==> src/rtl/hanoi_move_gen.sv <==
// hanoi_move_gen: iterative Tower of Hanoi move source.
// Emits the optimal 2^S-1 move sequence ({fr,to,disk}) from peg 0 to peg TGT,
// one move per valid/ready transfer.
// Optional feature macro: HANOI_GEN_CHECK_EN (shadow peg masks drive err).
//
// Handshake: a move transfers on a rising edge where mv_valid & mv_ready.
// While mv_valid is high and mv_ready is low, fr/to/disk/move_cnt are held.
// mv_valid only falls after a transfer, or on reset.
// The FSM state is visible through busy (RUN) and done (DONE after the last move).
module hanoi_move_gen #(
    parameter int S   = 4,
    parameter int TGT = 2,
    localparam int DW = ($clog2(S) > 0) ? $clog2(S) : 1
) (
    input  logic          clk,
    input  logic          rst,
    input  logic          start,
    output logic          mv_valid,
    input  logic          mv_ready,
    output logic [1:0]    fr,
    output logic [1:0]    to,
    output logic [DW-1:0] disk,
    output logic [S-1:0]  move_cnt,
    output logic          busy,
    output logic          done,
    output logic          err
);

    if (S < 1 || S > 8) begin : g_bad_s
        $error("hanoi_move_gen: S must be in 1..8");
    end
    if (TGT != 1 && TGT != 2) begin : g_bad_tgt
        $error("hanoi_move_gen: TGT must be 1 or 2");
    end

    // The plain index formulas land the stack on peg 2 for odd S, peg 1 for even S.
    localparam int     NATIVE = (S % 2 == 1) ? 2 : 1;
    localparam bit     SWAP   = (NATIVE != TGT);
    localparam logic [S-1:0] LAST = {S{1'b1}};

    typedef enum logic [1:0] {IDLE, RUN, DONE} state_t;

    state_t         state, state_nxt;
    logic [S-1:0]   m;
    logic [S-1:0]   m_next;
    logic [1:0]     dec_fr, dec_to;
    logic [DW-1:0]  dec_disk;
    logic           xfer;
    logic           launch;

    function automatic logic [1:0] map_peg(input logic [1:0] p);
        logic [1:0] r;
        r = p;
        if (SWAP) begin
            if (p == 2'd1) r = 2'd2;
            else if (p == 2'd2) r = 2'd1;
        end
        return r;
    endfunction

    function automatic logic [DW-1:0] trailing_zeros(input logic [S-1:0] v);
        logic [DW-1:0] r;
        r = '0;
        for (int i = S - 1; i >= 0; i--) begin
            if (v[i]) r = DW'(i);
        end
        return r;
    endfunction

    assign busy     = (state == RUN);
    assign mv_valid = busy;
    assign xfer     = busy & mv_ready;
    assign launch   = (state != RUN) & start;

    // Decode the move that will be presented next (index 1 on launch, m+1 in RUN).
    always_comb begin
        logic [S:0] mx;
        logic [S:0] a;
        logic [S:0] b;
        m_next   = (state == RUN) ? m + S'(1) : S'(1);
        mx       = {1'b0, m_next};
        a        = mx & (mx - (S+1)'(1));
        b        = (mx | (mx - (S+1)'(1))) + (S+1)'(1);
        dec_fr   = map_peg(2'(a % 3));
        dec_to   = map_peg(2'(b % 3));
        dec_disk = trailing_zeros(m_next);
    end

    // Next-state logic: IDLE/DONE launch on start, RUN ends on the last transfer.
    always_comb begin
        state_nxt = state;
        case (state)
            IDLE, DONE: if (start) state_nxt = RUN;
            RUN:        if (xfer && m == LAST) state_nxt = DONE;
            default:    state_nxt = IDLE;
        endcase
    end

    // State, move index and registered move outputs.
    always_ff @(posedge clk or posedge rst) begin
        if (rst) begin
            state    <= IDLE;
            m        <= '0;
            fr       <= '0;
            to       <= '0;
            disk     <= '0;
            move_cnt <= '0;
            done     <= 1'b0;
        end else begin
            state <= state_nxt;
            if (launch) begin
                m        <= S'(1);
                move_cnt <= '0;
                done     <= 1'b0;
                fr       <= dec_fr;
                to       <= dec_to;
                disk     <= dec_disk;
            end else if (xfer) begin
                move_cnt <= move_cnt + S'(1);
                if (m == LAST) begin
                    done <= 1'b1;
                end else begin
                    m    <= m_next;
                    fr   <= dec_fr;
                    to   <= dec_to;
                    disk <= dec_disk;
                end
            end
        end
    end

`ifdef HANOI_GEN_CHECK_EN
    logic [S-1:0] peg [3];
    logic [S-1:0] src, dst, bitm, src_low;
    logic         bad;

    always_comb begin
        src     = peg[fr];
        dst     = peg[to];
        bitm    = S'(1) << disk;
        src_low = src & (~src + S'(1));
        bad     = (src_low != bitm) || ((dst & (bitm - S'(1))) != '0);
    end

    // Shadow peg masks: flag any transfer that is not a legal Hanoi move.
    always_ff @(posedge clk or posedge rst) begin
        if (rst) begin
            peg[0] <= '1;
            peg[1] <= '0;
            peg[2] <= '0;
            err    <= 1'b0;
        end else if (launch) begin
            peg[0] <= '1;
            peg[1] <= '0;
            peg[2] <= '0;
            err    <= 1'b0;
        end else if (xfer) begin
            if (bad) err <= 1'b1;
            peg[fr] <= peg[fr] & ~bitm;
            peg[to] <= peg[to] | bitm;
        end
    end
`else
    assign err = 1'b0;
`endif

endmodule

==> config.mk <==
export PLATFORM = asap7
export DESIGN_NAME = hanoi_move_gen
export DESIGN_NICKNAME = d
export VERILOG_FILES = /design/src/rtl/hanoi_move_gen.sv
export SDC_FILE = /design/constraint.sdc
export NUM_CORES = 1
export LEC_CHECK = 0
export BUFFER_PORTS_ARGS = -buffer_cell BUFx4_ASAP7_75t_R
export CAP_MARGIN = 0
export CORE_MARGIN = 2
export CORE_UTILIZATION = 61
export CORNER = TC
export DETAILED_ROUTE_END_ITERATION = 10
export GPL_TIMING_DRIVEN = 0
export PLACE_DENSITY_LB_ADDON = 0.25
export SLEW_MARGIN = 20
export SYNTH_ARGS = -nofsm -noshare
export SYNTH_HDL_FRONTEND = slang
export SYNTH_SLANG_ARGS = --single-unit
==> constraint.sdc <==
# times in ps, capacitances in fF
create_clock -name clk -period 500 [get_ports clk]
set_input_delay 75 -clock clk [delete_from_list [all_inputs] [get_ports clk]]
set_output_delay 75 -clock clk [all_outputs]
set_load 2 [all_outputs]
==> results.py <==
metrics = {
    "clock_tree": {
        "cts.clk_slew.worst_paths_ps": 29,
        "tritoncts": "built",
        "post-cts-setup-buffer-count": 0,
        "cts_max_level": 1,
        "clkLatencyLatePin_ps": 45,
        "cts_max_path_buffers": 2,
        "postCtsHoldBufs": 0,
        "cts_resized": 0,
        "cts_buffers": 3,
        "clkSinkCount": 17,
        "cts_root_buf": "BUFx2",
    },
    "placement": {
        "numPortBuffers": 16,
        "dp.cells": 185,
        "dpl_cell_area_um2": 18.9,
        "place_ws_ps": 240,
        "finalWeightedCongestion": 0.494,
        "hpwl_um": 225,
    },
    "timing": {
        "slew_headroom_pct": 57.3,
        "finalMaxSlewViolations": 0,
        "period_share_pct": 60.5,
        "setup_viol": 0,
        "fmax_mhz": 3310,
        "tns_ps": 0,
        "grt_setup_unrepaired": "false",
        "worst_slew_pin_slew_ps": 137,
        "fin_crit_ps": 302,
        "setup_slack_ps": 198,
        "final.setup_skew_ps": 3.87,
        "hold_violations": 0,
    },
    "power_and_ir_drop": {
        "p_per_area_nw_per_um2": 13900,
        "clkPwrFrac_pct": 10.2,
        "static-leakage-power_nw": 13.7,
        "p_total_w": 0.000268,
        "p_int_w": 0.000165,
        "ir_drop_mv": 5.35,
        "power_frac_comb_pct": 62.9,
        "p_switching_w": 0.000104,
        "swShare_pct": 38.6,
        "seq_power_share_pct": 26.9,
    },
    "routing": {
        "drc_errors": 0,
        "wl_um": 287,
        "ant_nets": 0,
        "first_pass_iters": 2,
        "wl_per_cell_um": 1.52,
        "drtIter0Drc": 43,
        "vias_per_cell": 6.22,
        "via_count": 1175,
    },
    "finish": {
        "fillCellCount": 108,
        "final_common_cell": "INVx1",
        "layout_common_cells": "20 x INVx1, 17 x DFFASRHQNx1, 17 x TIEHIx1, 16 x BUFx4, 12 x AO21x1",
        "layout.nets": 158,
        "diodes": 0,
        "drive_gt1_share_pct": 35.3,
        "areaGrowthSynthToFinish_pct": 24.5,
        "fin_area_um2": 19.3,
        "finalNonFillerCells": 189,
    },
    "worst_setup_path": {
        "critPathMaxFanout": 9,
        "cpPeakStageDelay_ps": 60,
        "startpoint_type": "flip-flop",
        "timing.critical_path.cells": "BUFx3 -> INVx3 -> AND2x2 -> BUFx2 -> BUFx4",
        "r2r_setup_slack_ps": 241,
        "endpoint_kind": "output pin",
        "timing.rr.start": "m[2]$_DFFE_PP0P_",
        "worstPathArrival_ps": 227,
        "rr_worst_depth": 5,
        "cp_data_required_time_ps": 425,
        "critPathKind": "flip-flop to output pin",
        "cp_slowest_cell": "DFFASRHQNx1",
        "r2r-end": "m[3]$_DFFE_PP0P_",
    },
    "global_route": {
        "grt_overflow": 0,
        "grt_max_degree": 18,
        "grt_pass1_wl_um": 482,
        "grtUsageTotal_pct": 4.57,
        "grt_pass1_vias": 1066,
    },
    "flow_run": {
        "cap_violations": 0,
    },
    "synth": {
        "syn_area_um2": 15.5,
        "yosys_warnings": 1,
        "ys_seq_area_share_pct": 41.5,
        "syn-instance-count": 117,
        "syn_area_per_cell_um2": 0.133,
        "synthFlopType": "DFFASRHQNx1",
        "yosysUniqueCellTypes": 33,
        "ys_async_sr_fraction_pct": 100,
        "synth_seq_cells": 17,
    },
    "worst_hold_path": {
        "hold_class": "primary input to flip-flop",
        "min-delay-start": "start",
        "min_path_cells": 2,
        "holdPathEnd": "state[0]$_DFFE_PP0P_",
    },
    "die": {
        "fp.dieW_um": 9.05,
        "die_h_um": 9.05,
        "core-area_um2": 24.1,
        "dieArea_um2": 81.8,
        "initial_core_util_pct": 64.3,
        "rows": 18,
        "ios": 18,
    },
    "run_status": {
        "status": "completed",
    },
}
-- synth_stat cells (3+ instances only) --
master | instances | area, um2
AND4x1 | 3 | 0.306
AO21x1 | 12 | 1.05
OR4x1 | 4 | 0.408
AND3x1 | 5 | 0.437
OA211x2 | 4 | 0.467
OA21x2 | 4 | 0.408
INVx1 | 20 | 0.875
AO32x1 | 4 | 0.467
DFFASRHQNx1 | 17 | 6.44
NOR2x1 | 3 | 0.262
BUFx2 | 5 | 0.365
OR3x1 | 3 | 0.262
AND2x2 | 7 | 0.612
-- routing by layer --
metal / global-route usage (%) / up-vias / routed length [um] / part of all wire (%)
M1: - / 456 / - / -
M2: 9.92 / 617 / 104 / 36
M3: 9.14 / 87 / 143 / 50
M4: 2.00 / 15 / 29 / 10
M5: 1.14 / 0 / 8 / 2.8
M6: 0 / 0 / 0 / 0
M7: 0 / - / 0 / 0
-- worst max-delay path by stage --
stage	to	cells after the start	from	slack [ps]
after floorplan	m[3]$_DFFE_PP0P_	5	m[2]$_DFFE_PP0P_	255
after global placement	m[3]$_DFFE_PP0P_	5	m[2]$_DFFE_PP0P_	244
after CTS	mv_valid	5	state[0]$_DFFE_PP0P_	199
final	mv_valid	5	state[0]$_DFFE_PP0P_	198
after global routing	mv_valid	5	state[0]$_DFFE_PP0P_	188
after detailed placement	m[3]$_DFFE_PP0P_	5	m[2]$_DFFE_PP0P_	240
-- logic make-up (layout without fill, tap and decap cells) --
| group | after synthesis | count (layout) | share of synthesized area (%) |
|---|---|---|---|
| other | 2 | 18 | 0.563 |
| xor gates and xnor gates | 3 | 3 | 3.10 |
| and+or+nand+nor | 33 | 33 | 20.4 |
| AOI/OAI and AO/OA | 33 | 33 | 23.6 |
| buffers and inverters | 29 | 49 | 10.9 |
| DFF | 17 | 17 | 41.5 |
-- area by class of cell --
cell class                      instances  area (um2)  area share (%)
Multi-Input combinational cell         69        7.30            37.8
Sequential cell                        17        6.44            33.3
Timing Repair Buffer                   16        1.63            8.45
Tap cell                               36        1.05            5.43
Inverter                               21       0.948            4.90
Tie cell                               18       0.787            4.07
Buffer                                  8       0.744            3.85
Clock buffer                            4       0.423            2.19
-- stage by stage --
step / utilization [%] / hold slack [ps]
floorplan: - / 55.2
global placement: 78.3 / 57.1
detailed placement: 78.3 / 59.0
CTS: 80.1 / 54.3
global route: 80.1 / 51.6
finish: 80.1 / 55.4
-- registers in the layout (all words and copies together), names as in the netlist --
signal / cells
m: 4
to: 2
state: 2
move_cnt: 4
disk: 2
done: 1
fr: 2
-- critical path: cells and delay by family, from the launching register on --
family	cells	cell delay [ps]
buf+inv	4	90
flops	1	60
simple gates	1	31
-- power by group through the flow --
stage / Combinational, W / Sequential, W / Clock [W]
CTS: 0.000170 / 0.0000722 / 0.0000275
global placement: 0.000166 / 0.0000729 / 0
detailed placement: 0.000169 / 0.0000735 / 0
global route: 0.000177 / 0.0000734 / 0.0000291
floorplan: 0.000133 / 0.0000719 / 0
finish: 0.000169 / 0.0000721 / 0.0000272
Power figures use the tool's default switching activity.
